<file path="config.mk">
export PLATFORM = ihp-sg13g2
export DESIGN_NAME = led_per_sec_flat
export DESIGN_NICKNAME = d
export VERILOG_FILES = /design/src/rtl/led_per_sec_if.sv /design/src/rtl/led_per_sec.sv /design/src/flat_wrapper.sv
export SDC_FILE = /design/constraint.sdc
export NUM_CORES = 1
export LEC_CHECK = 0
export ABC_AREA = 1
export BUFFER_PORTS_ARGS = -buffer_cell sg13g2_buf_1
export CORE_MARGIN = 20
export CORE_UTILIZATION = 40
export CTS_BUF_LIST = sg13g2_buf_4 sg13g2_buf_8 sg13g2_buf_16
export DETAILED_ROUTE_END_ITERATION = 6
export SLEW_MARGIN = 40
export SYNTH_ARGS = -nofsm -noshare
export SYNTH_HDL_FRONTEND = slang
export SYNTH_SLANG_ARGS = --single-unit
</file>
<file path="constraint.sdc">
create_clock -name CLK -period 3.7 [get_ports CLK]
set_input_delay 0.185 -clock CLK [delete_from_list [all_inputs] [get_ports CLK]]
set_output_delay 0.185 -clock CLK [all_outputs]
set_load 0.05 [all_outputs]
</file>
<file path="src/rtl/led_per_sec_if.sv">
// Board-pin bundle for the LED/UART demo: LED bank plus the UART pair.
interface led_per_sec_if;
   logic [7:0] LEDS;
   logic       TXD;
   logic       RXD;

   modport master (output LEDS, output TXD, input RXD);
   modport slave  (input LEDS, input TXD, output RXD);
endinterface

</file>
<file path="src/rtl/led_per_sec.sv">
// One-step-per-tick LED sequencer: 3-bit step on LEDS[7:5], and each new
// step number sent as an ASCII digit on an 8N1 UART line.
module led_per_sec #(
   parameter int TICKS_PER_STEP = 10_000_000,
   parameter int BAUD_DIV       = 87
) (
   input  logic          CLK,
   input  logic          RESET,
   led_per_sec_if.master pins
);

   localparam int PW = $clog2(TICKS_PER_STEP);
   localparam int BW = (BAUD_DIV > 1) ? $clog2(BAUD_DIV) : 1;
   localparam logic [PW-1:0] PRE_LAST  = PW'(TICKS_PER_STEP - 1);
   localparam logic [BW-1:0] BAUD_LAST = BW'(BAUD_DIV - 1);

   localparam logic [1:0] ST_IDLE  = 2'd0;
   localparam logic [1:0] ST_START = 2'd1;
   localparam logic [1:0] ST_DATA  = 2'd2;
   localparam logic [1:0] ST_STOP  = 2'd3;

   logic [PW-1:0] pre_q, pre_d;
   logic [2:0]    step_q, step_d;
   logic [1:0]    state_q, state_d;
   logic [BW-1:0] baud_q, baud_d;
   logic [2:0]    bit_idx_q, bit_idx_d;
   logic [7:0]    data_q, data_d;
   logic          txd_q, txd_d;
   logic          tick;
   logic          baud_done;

   assign tick      = (pre_q == PRE_LAST);
   assign baud_done = (baud_q == BAUD_LAST);

   always_comb begin
      pre_d  = tick ? '0 : pre_q + 1'b1;
      step_d = tick ? step_q + 3'd1 : step_q;
   end

   // Ticks outside IDLE are ignored so an ongoing frame is never disturbed.
   always_comb begin
      state_d   = state_q;
      baud_d    = baud_q;
      bit_idx_d = bit_idx_q;
      data_d    = data_q;
      txd_d     = txd_q;
      case (state_q)
         ST_IDLE: begin
            txd_d = 1'b1;
            if (tick) begin
               data_d  = 8'h30 + {5'b00000, step_d};
               state_d = ST_START;
               baud_d  = '0;
               txd_d   = 1'b0;
            end
         end
         ST_START: begin
            if (baud_done) begin
               baud_d    = '0;
               bit_idx_d = 3'd0;
               state_d   = ST_DATA;
               txd_d     = data_q[0];
            end else begin
               baud_d = baud_q + 1'b1;
            end
         end
         ST_DATA: begin
            if (baud_done) begin
               baud_d = '0;
               if (bit_idx_q == 3'd7) begin
                  bit_idx_d = 3'd0;
                  state_d   = ST_STOP;
                  txd_d     = 1'b1;
               end else begin
                  bit_idx_d = bit_idx_q + 3'd1;
                  txd_d     = data_q[bit_idx_q + 3'd1];
               end
            end else begin
               baud_d = baud_q + 1'b1;
            end
         end
         default: begin
            if (baud_done) begin
               baud_d  = '0;
               state_d = ST_IDLE;
               txd_d   = 1'b1;
            end else begin
               baud_d = baud_q + 1'b1;
            end
         end
      endcase
   end

   always_ff @(posedge CLK or negedge RESET) begin
      if (!RESET) begin
         pre_q     <= '0;
         step_q    <= 3'd0;
         state_q   <= ST_IDLE;
         baud_q    <= '0;
         bit_idx_q <= 3'd0;
         data_q    <= 8'h00;
         txd_q     <= 1'b1;
      end else begin
         pre_q     <= pre_d;
         step_q    <= step_d;
         state_q   <= state_d;
         baud_q    <= baud_d;
         bit_idx_q <= bit_idx_d;
         data_q    <= data_d;
         txd_q     <= txd_d;
      end
   end

   assign pins.LEDS = {step_q, 5'b00000};
   assign pins.TXD  = txd_q;

endmodule

</file>
<file path="src/flat_wrapper.sv">
// flat-port wrapper written by rule: the top's interface ports become plain ports
module led_per_sec_flat 
#(
   parameter int TICKS_PER_STEP = 10_000_000,
   parameter int BAUD_DIV       = 87
)
  (CLK, RESET, pins_LEDS, pins_TXD, pins_RXD);
  led_per_sec_if pins_i ();
  input  logic CLK;
  input  logic RESET;
  output wire logic [$bits(pins_i.LEDS)-1:0] pins_LEDS;
  output wire logic [$bits(pins_i.TXD)-1:0] pins_TXD;
  input wire logic [$bits(pins_i.RXD)-1:0] pins_RXD;
  assign pins_LEDS = pins_i.LEDS;
  assign pins_TXD = pins_i.TXD;
  assign pins_i.RXD = pins_RXD;
  led_per_sec #(.TICKS_PER_STEP(TICKS_PER_STEP), .BAUD_DIV(BAUD_DIV)) u_core (.CLK(CLK), .RESET(RESET), .pins(pins_i));
endmodule
</file>
Yosys cells after proc, flatten, opt, wreduce, memory -nomap -nowiden
Cells that the tools add are included.
- order comparisons: 1
- equal/unequal tests: 9
- reduce and logical (&&, ||, !) cells: 7
- muxes and demuxes: 23
- add/sub/neg operators: 5
- operator list (kind ; number):
    $add 24x1->24 const B ; 1
    $eq 24x24->1 const B ; 1
    $mux 24 ; 1
    $mux 7 ; 3
    $mux 3 ; 4
    $mux 2 ; 5
    $ne 2x1->1 const B ; 4
    $add 6x3->7 const A ; 1
    $add 7x1->7 const B ; 1
    $eq 7x7->1 const B ; 1
    $add 3x1->3 const B ; 2
    $mux 1 ; 6
    $pmux 2 s3 ; 1
    $pmux 3 s2 ; 1
    $reduce_and 3->1 ; 2
    $reduce_and 5->1 ; 1
    $lt 3x4->1 const B ; 1
    $reduce_bool 2->1 ; 2
    $bmux 1 s3 ; 1
    $eq 3x3->1 const B ; 1
    $pmux 1 s3 ; 1
    $eq 2x1->1 const B ; 1
    $eq 2x2->1 const B ; 1
    $logic_not 2->1 ; 1
    $reduce_and 2->1 ; 1
- input bits: 3
- logic and storage cells: 52
- output and inout port bits: 9
- flip-flop bits (word level): 48

Depth between registers and ports, before layout
Gate-level depths: netlist (run 1).
- word-level depth: 6
- mapped depth: 13
- gate-level depth less buffers: 13

Least setup slack after synthesis (run 1)
Ideal clock, no wire load.
- path type: flip-flop to flip-flop
- from: register u_core.pre_q[0]
- to: register u_core.pre_q[21]
- path buffers: 0
- arrival time: 1.578 ns
- required time: 3.577 ns
- library setup time: 0.123 ns
- path slack: 1.999 ns
- stages on the path, launching flop included: 13
- clock period less this slack: 1.701 ns
- cell sequence: dfrbpq_1 > nand2_2 > nor3_2 > nand4_1 > nor3_2 > nand3_1 > nor3_2 > nand3_1 > nor2_2 > nand2_2 > inv_2 > nand2_2 > xnor2_1
- word-level cells in the longest chain between the ends: 2
- elaborated cells on any way between the ends: 3
- those cells by class: add/sub: 1; eq/ne: 1; mux: 1
- RTL lines (item ; line ; RTL):
    from (decl) ; led_per_sec.sv:22 ; logic [PW-1:0] pre_q, pre_d;
    from (signal assigned) ; led_per_sec.sv:104 ; pre_q <= pre_d;
    $add 24x1->24 or $eq 24x24->1 (tied branches) ; led_per_sec.sv:36, led_per_sec.sv:32 ;
    $mux 24 * ; led_per_sec.sv:36 ; pre_d = tick ? '0 : pre_q + 1'b1;
    named net u_core.pre_d[21] ; led_per_sec.sv:22 ;
Mark *: on every way through the listed nets, which the timed path passes. The rest lies on a longest branch.
A chain may end at the register's enable or synchronous reset.

Worst setup path in the final report (run 1)
- from: register u_core.pre_q[0]
- to: register u_core.state_q[1]
- word-level cells in the longest chain between the ends: 3
- RTL lines (item ; line ; RTL):
    $eq 24x24->1 ; led_per_sec.sv:32 ; assign tick = (pre_q == PRE_LAST);
    $ne 2x1->1 (no line) ; - ;
    $reduce_and 5->1 (no line) ; - ;
    to (signal assigned) ; led_per_sec.sv:106 ; state_q <= state_d;
    to (decl) ; led_per_sec.sv:24 ; logic [1:0] state_q, state_d;
Every way passes these cells.

==> results of run 1 <==
==> stage by stage <==
stage	std cells	worst slack, ns	hold slack (ns)
floorplan	224	2.00	0.258
global placement	230	1.75	0.268
detailed placement	230	1.71	0.274
CTS	243	1.70	0.208
global route	243	1.47	0.208
finish	243	1.74	0.212
==> final cells by class <==
class / instances / area, um^2 / area share, %
flip-flops and latches: 44 / 2160 / 54.9
multi-input cells: 133 / 1300 / 33.1
inverters: 36 / 198 / 5.03
clock buffers: 9 / 131 / 3.33
repair buffers: 12 / 87.1 / 2.22
tie cells: 5 / 36.3 / 0.924
clock inverters: 4 / 21.8 / 0.554
==> power by group through the flow <==
stage               combinational, mW  sequential (mW)  clock [mW]
global route                   0.0133            0.636       0.221
detailed placement             0.0123            0.645           0
finish                         0.0121            0.637       0.195
CTS                            0.0122            0.636       0.203
global placement               0.0122            0.645           0
floorplan                     0.00593            0.645           0
==> critical path, stage by stage (launching register included) <==
cell	delay, ns
dfrbpq_1	0.22
nand2_2	0.08
nor3_2	0.15
nand4_1	0.26
nor2_1	0.25
buf_1	0.22
nor2_1	0.12
nor2_1	0.23
nand2_1	0.15
mux2_1	0.16
==> placed cells by master, fill, tap and decap left out, types with 10 or more instances in the layout <==
master,synthesis,layout
buf_1,6,12
nand2_1,22,22
dfrbpq_1,44,44
inv_1,35,39
nor3_1,12,12
xnor2_1,10,10
nor2_1,23,23
==> layer usage <==
layer / vias to the layer above / GRT usage [%]
Metal1: 781 / -
Metal3: 8 / 6.75
Metal5: - / 0
Metal4: 0 / 0
Metal2: 575 / 9.51
==> logic make-up after synthesis <==
kind of cell    Yosys count  synth area share (%)
buf+inv                  42                  6.52
flops                    44                  58.2
compound gates           22                  5.78
other cells               1                 0.196
xor+xnor                 16                  6.27
mux                       2                 0.980
simple gates             93                  22.0
==> state kept, by name, summed over array words and instances, names as in the netlist <==
name / flops
u_core.pre_q: 24
u_core.baud_q: 7
u_core.data_q: 4
u_core.bit_idx_q: 3
u_core.step_q: 3
u_core.state_q: 2
u_core.pins.TXD: 1
==> worst max-delay path by stage <==
stage          slack (ns)                       from                            end  cells after the start
3_3_place_gp         1.75  u_core.pre_q[0]$_DFF_PN0_     u_core.pre_q[21]$_DFF_PN0_                     12
4_1_cts              1.70  u_core.pre_q[0]$_DFF_PN0_     u_core.pre_q[21]$_DFF_PN0_                     12
6_report             1.74  u_core.pre_q[0]$_DFF_PN0_  u_core.state_q[1]$_DFFE_PN0P_                      9
5_1_grt              1.47  u_core.pre_q[0]$_DFF_PN0_     u_core.pre_q[23]$_DFF_PN0_                     11
2_1_floorplan        2.00  u_core.pre_q[0]$_DFF_PN0_     u_core.pre_q[21]$_DFF_PN0_                     12
3_5_place_dp         1.71  u_core.pre_q[0]$_DFF_PN0_     u_core.pre_q[21]$_DFF_PN0_                     12
==> flow_summary.json, run 1 <==
{
  "clkPwrFrac_pct": 23.1,
  "rows": 24,
  "p_leak_nw": 312,
  "cts_tree": "built",
  "drt-wirelength-per-cell_um": 19.2,
  "final_area_um2": 3930,
  "initial_core_util_pct": 42.5,
  "p_int_uw": 730,
  "drc": 0,
  "fin_util_pct": 45.1,
  "combinationalPowerShare_pct": 1.4,
  "dr.pass1.iters": 4,
  "fin_crit_ns": 1.96,
  "hold_class": "in -> async",
  "cap_violations": 0,
  "r2r_start": "u_core.pre_q[0]$_DFF_PN0_",
  "ant_nets": 0,
  "io_buffers": 5,
  "fillCellCount": 528,
  "synthTopCellsByArea": "dfrbpq_1 (58%), inv_1 (5.1%), nor2_1 (4.5%)",
  "die_y_um": 136,
  "vdd_drop_max_uv": 1520,
  "dpl-instance-area_um2": 3780,
  "critPathKind": "reg -> reg",
  "syn2layout_area_growth_pct": 6.08,
  "final_net_count": 244,
  "required_ns": 3.81,
  "insertion_delay_ns": 0.23,
  "die_w_um": 136,
  "globalRouteOverflowTotal": 0,
  "clock_path_buffers": 2,
  "rsz0062_at_grt": "no",
  "r2r_end": "u_core.state_q[1]$_DFFE_PN0P_",
  "drv_fanout": 0,
  "status": "finished, final reports clean",
  "numCtsBuffers": 9,
  "mappedNetlistArea_um2": 3700,
  "setup-violations-final": 0,
  "drive_gt1_share_pct": 7.41,
  "ff2ff_setup_slack_ns": 1.74,
  "metal4WireLength_um": 47,
  "fin_skew_ns": 0.00386,
  "finalHoldViolations": 0,
  "synth_warnings": 1,
  "h-tree-depth": 3,
  "cts.clk_slew.worst_paths_ns": 0.04,
  "fp.dieArea_um2": 18600,
  "ys_top_cells_by_count": "dfrbpq_1 (44), inv_1 (35), nor2_1 (23)",
  "ios": 12,
  "cp_max_fo": 7,
  "drv_slew": 0,
  "worst_pin_slew_ns": 0.263,
  "grt_pass1_vias": 1459,
  "dr_wl_metal3_mm": 2.18,
  "wl_metal2_mm": 2.45,
  "place_congestion": 0.464,
  "finalSetupTns_ns": 0,
  "min_period_over_period_pct": 52.9,
  "antenna_found_initial": 0,
  "wirelength_mm": 4.67,
  "antennaDiodeCount": 0,
  "top_layer": "Metal4",
  "clkSinkCount": 44,
  "cts_resized": 0,
  "yosys_register_bits": 44,
  "drt_iter0_markers": 60,
  "total_power_uw": 844,
  "slew_headroom_pct": 89.5,
  "synth-main-ff-cell": "dfrbpq_1",
  "vias": 1364,
  "fp.coreArea_um2": 8710,
  "end_kind": "flop",
  "clock.fmax_mhz": 511,
  "grt_first_pass_wirelength_mm": 8.01,
  "netlist.area_leader.share_pct": 58.2,
  "synth.avg_cell_area_um2": 16.8,
  "ys_seq_area_share_pct": 58.2,
  "via_per_inst": 5.61,
  "ff2ff_path_depth": 9,
  "p_seq_share_pct": 75.5,
  "grt.total_usage_pct": 3.99,
  "yosysMostFrequentCell": "dfrbpq_1",
  "cts_root_buffer": "buf_4",
  "switching_share_pct": 13.4,
  "grt_max_degree": 9,
  "switchingPower_uw": 113,
  "place_hpwl_mm": 3.53,
  "yosysUniqueCellTypes": 26,
  "powerDensity_nw_per_um2": 215,
  "yosysTopAreaCell": "dfrbpq_1",
  "crit_path_start_kind": "flop",
  "hold_buffers": 0,
  "syn_inst": 220,
  "tap_cells": 0,
  "arrival_ns": 2.07,
  "postCtsSetupBuffers": 0
}
(Power assumes the default switching activity.)
==> run 2: changes to the inputs <==
--- a/config.mk
+++ b/config.mk
@@ -5,7 +5,7 @@
 export SDC_FILE = /design/constraint.sdc
 export NUM_CORES = 1
 export LEC_CHECK = 0
-export ABC_AREA = 1
+export ABC_AREA = 0
 export BUFFER_PORTS_ARGS = -buffer_cell sg13g2_buf_1
 export CORE_MARGIN = 20
 export CORE_UTILIZATION = 40
==> constraint.sdc (replaced) <==
create_clock -name CLK -period 1.7 [get_ports CLK]
set_input_delay 0.085 -clock CLK [delete_from_list [all_inputs] [get_ports CLK]]
set_output_delay 0.085 -clock CLK [all_outputs]
set_load 0.05 [all_outputs]
==> run 2 against run 1 <==
Effect of this change: via count increased by 14%; hold slack got worse by 0.030 ns; synthesized cell count increased by 0.91%; worst setup slack got worse by 1.6 ns; sequential power increased by 120%; first-iteration DRC count increased by 30%; clock-buffer cell count unchanged; clock skew decreased by 0.0011 ns; final cell count increased by 2.9%; power increased by 120%; sequential share of layout area decreased by 4.4 points; clock power increased by 120%.
==> flow_summary.json, run 2 <==
{
  "critPathKind": "reg -> reg",
  "arrival_ns": 1.66,
  "drv_fanout": 0,
  "postCtsSetupBuffers": 0,
  "vdd_drop_max_uv": 2830,
  "place_hpwl_mm": 3.97,
  "synth-main-ff-cell": "dfrbpq_1",
  "crit_family": "simple AND/OR/NAND/NOR gates",
  "hold_class": "in -> async",
  "h-tree-depth": 3,
  "clkSinkCount": 44,
  "clock.fmax_mhz": 652,
  "powerDensity_nw_per_um2": 432,
  "cap_violations": 0,
  "via_per_inst": 6.23,
  "fin_crit_ns": 1.53,
  "netlist.area_leader.share_pct": 53.5,
  "clock_path_buffers": 2,
  "rsz0062_at_grt": "no",
  "antenna_found_initial": 0,
  "grt_first_pass_wirelength_mm": 9.30,
  "place_congestion": 0.485,
  "p_seq_share_pct": 75.0,
  "yosysTopAreaCell": "dfrbpq_1",
  "globalRouteOverflowTotal": 0,
  "cts_tree": "built",
  "ff2ff_path_depth": 5,
  "fillCellCount": 559,
  "max_stage_delay_ns": 0.34,
  "fin_skew_ns": 0.00276,
  "synthSimpleGateAreaFrac_pct": 22.1,
  "min_period_over_period_pct": 90.3,
  "drive_gt1_share_pct": 6.00,
  "r2r_start": "u_core.pre_q[1]$_DFF_PN0_",
  "largest_reg_flops": 24,
  "synth-xor-area-share_pct": 10.8,
  "ys_top_cells_by_count": "dfrbpq_1 (44), nor2_1 (24), xnor2_1 (19)",
  "ios": 12,
  "switchingPower_uw": 256,
  "yosysUniqueCellTypes": 28,
  "synth.avg_cell_area_um2": 18.1,
  "max_flop_register": "u_core.pre_q",
  "yosysMostFrequentCell": "dfrbpq_1",
  "cts_resized": 0,
  "syn_inst": 222,
  "total_power_mw": 1.85,
  "hold_buffers": 0,
  "clkPwrFrac_pct": 23.5,
  "antennaDiodeCount": 0,
  "rows": 25,
  "ys_seq_area_share_pct": 53.5,
  "tap_cells": 0,
  "whs_ns": 0.181,
  "setup-violations-final": 0,
  "finalHoldViolations": 0,
  "drv_slew": 0,
  "status": "finished, final reports clean",
  "required_ns": 1.82,
  "path_buf_inv": 0,
  "ff2ff_setup_slack_ns": 0.17,
  "finalSetupTns_ns": 0,
  "drc": 0,
  "synth_warnings": 1,
  "insertion_delay_ns": 0.23,
  "vias": 1558,
  "initial_core_util_pct": 42.7,
  "yosys_register_bits": 44,
  "grt.total_usage_pct": 4.18,
  "r2r_end": "u_core.baud_q[6]$_DFFE_PN0P_",
  "ant_nets": 0,
  "die_y_um": 140,
  "worst_pin_slew_ns": 0.423,
  "mappedNetlistArea_um2": 4030,
  "crit_chain": "and4_1 -> nand4_1 -> nor4_2 -> nor2_1 -> a21o_1",
  "fp.dieArea_um2": 19700,
  "final_net_count": 251,
  "end_kind": "flop",
  "synth_comb_area_leader": "simple AND/OR/NAND/NOR gates",
  "grt_pass1_vias": 1622,
  "drt-wirelength-per-cell_um": 22.1,
  "dr.pass1.iters": 4,
  "io_buffers": 5,
  "p_int_mw": 1.59,
  "die_w_um": 140,
  "reg_top3": "u_core.pre_q (24), u_core.baud_q (7), u_core.data_q (4)",
  "p_leak_nw": 337,
  "combinationalPowerShare_pct": 1.5,
  "slew_headroom_pct": 83.1,
  "drt_iter0_markers": 78,
  "wirelength_mm": 5.53,
  "switching_share_pct": 13.9,
  "numCtsBuffers": 9,
  "syn2layout_area_growth_pct": 6.13,
  "yosys-mux-area-fraction_pct": 2.25,
  "crit_path_start_kind": "flop",
  "final_common_cell": "dfrbpq_1",
  "grt_max_degree": 9,
  "fp.coreArea_um2": 9430,
  "cts.clk_slew.worst_paths_ns": 0.05,
  "cts_root_buffer": "buf_4",
  "crit_path_top_delay_cell": "nor4_2",
  "mostFrequentLayoutCells": "dfrbpq_1 (44), nor2_1 (24), xnor2_1 (19), buf_1 (19), nand2_1 (16)",
  "synthTopCellsByArea": "dfrbpq_1 (54%), xnor2_1 (6.9%), nor2_1 (4.3%)",
  "cp_max_fo": 6,
  "synth_compound_area_share_pct": 8.11
}
==> run 2: routing by layer <==
layer   track usage, %  vias up  wire, um
Metal1               -      852         -
Metal2            9.91      695      2870
Metal3            7.13       11      2620
Metal4               0        0        37
Metal5               0        -         0
==> run 2: kinds of logic after synthesis <==
kind of cell              after synthesis
AOI/OAI and AO/OA                      31
xor gates and xnor gates               30
muxes                                   5
and+or+nand+nor                        95
other                                   1
buffers and inverters                  16
DFF                                    44
==> run 2: worst reg2reg max path, stage by stage, from the launching register on <==
cell and delay [ns]:
dfrbpq_1 0.24, and4_1 0.20, nand4_1 0.30, nor4_2 0.34, nor2_1 0.19, a21o_1 0.15
==> run 2: power groups by stage <==
stage	Clock, mW	Sequential, mW	Combinational [mW]
finish	0.433	1.39	0.0275
global route	0.487	1.38	0.0306
CTS	0.447	1.38	0.0279
detailed placement	0	1.40	0.0277
global placement	0	1.40	0.0278
floorplan	0	1.40	0.0129
==> run 2: worst max path at each step <==
stage	to	start	depth (start not counted)	slack, ns
floorplan	u_core.baud_q[4]$_DFFE_PN0P_	u_core.pre_q[1]$_DFF_PN0_	6	0.41
global placement	u_core.baud_q[3]$_DFFE_PN0P_	u_core.pre_q[0]$_DFF_PN0_	5	0.21
detailed placement	u_core.baud_q[6]$_DFFE_PN0P_	u_core.pre_q[1]$_DFF_PN0_	5	0.15
CTS	u_core.baud_q[6]$_DFFE_PN0P_	u_core.pre_q[1]$_DFF_PN0_	5	0.13
global route	u_core.baud_q[1]$_DFFE_PN0P_	u_core.pre_q[0]$_DFF_PN0_	5	0.04
finish	u_core.baud_q[6]$_DFFE_PN0P_	u_core.pre_q[1]$_DFF_PN0_	5	0.17
==> run 2: final cells by class <==
cell class                 count  area (um^2)  area share, %
clock inverter                 4         21.8          0.510
tie                            5         36.3          0.849
inverter                       7         38.1          0.892
multi-input combinational    161         1740           40.8
timing repair buffer          20          147           3.44
sequential                    44         2160           50.4
clock buffer                   9          131           3.06
==> run 2: through the flow <==
stage          instances  worst slack (ns)  utilization [%]  instance area, um^2
6_report             250             0.166             45.3                 4270
5_1_grt              250            0.0425             45.3                 4270
4_1_cts              250             0.134             45.3                 4270
3_5_place_dp         237             0.146             43.7                 4120
3_3_place_gp         237             0.205             43.7                 4120
2_1_floorplan        226             0.407                -                 4060
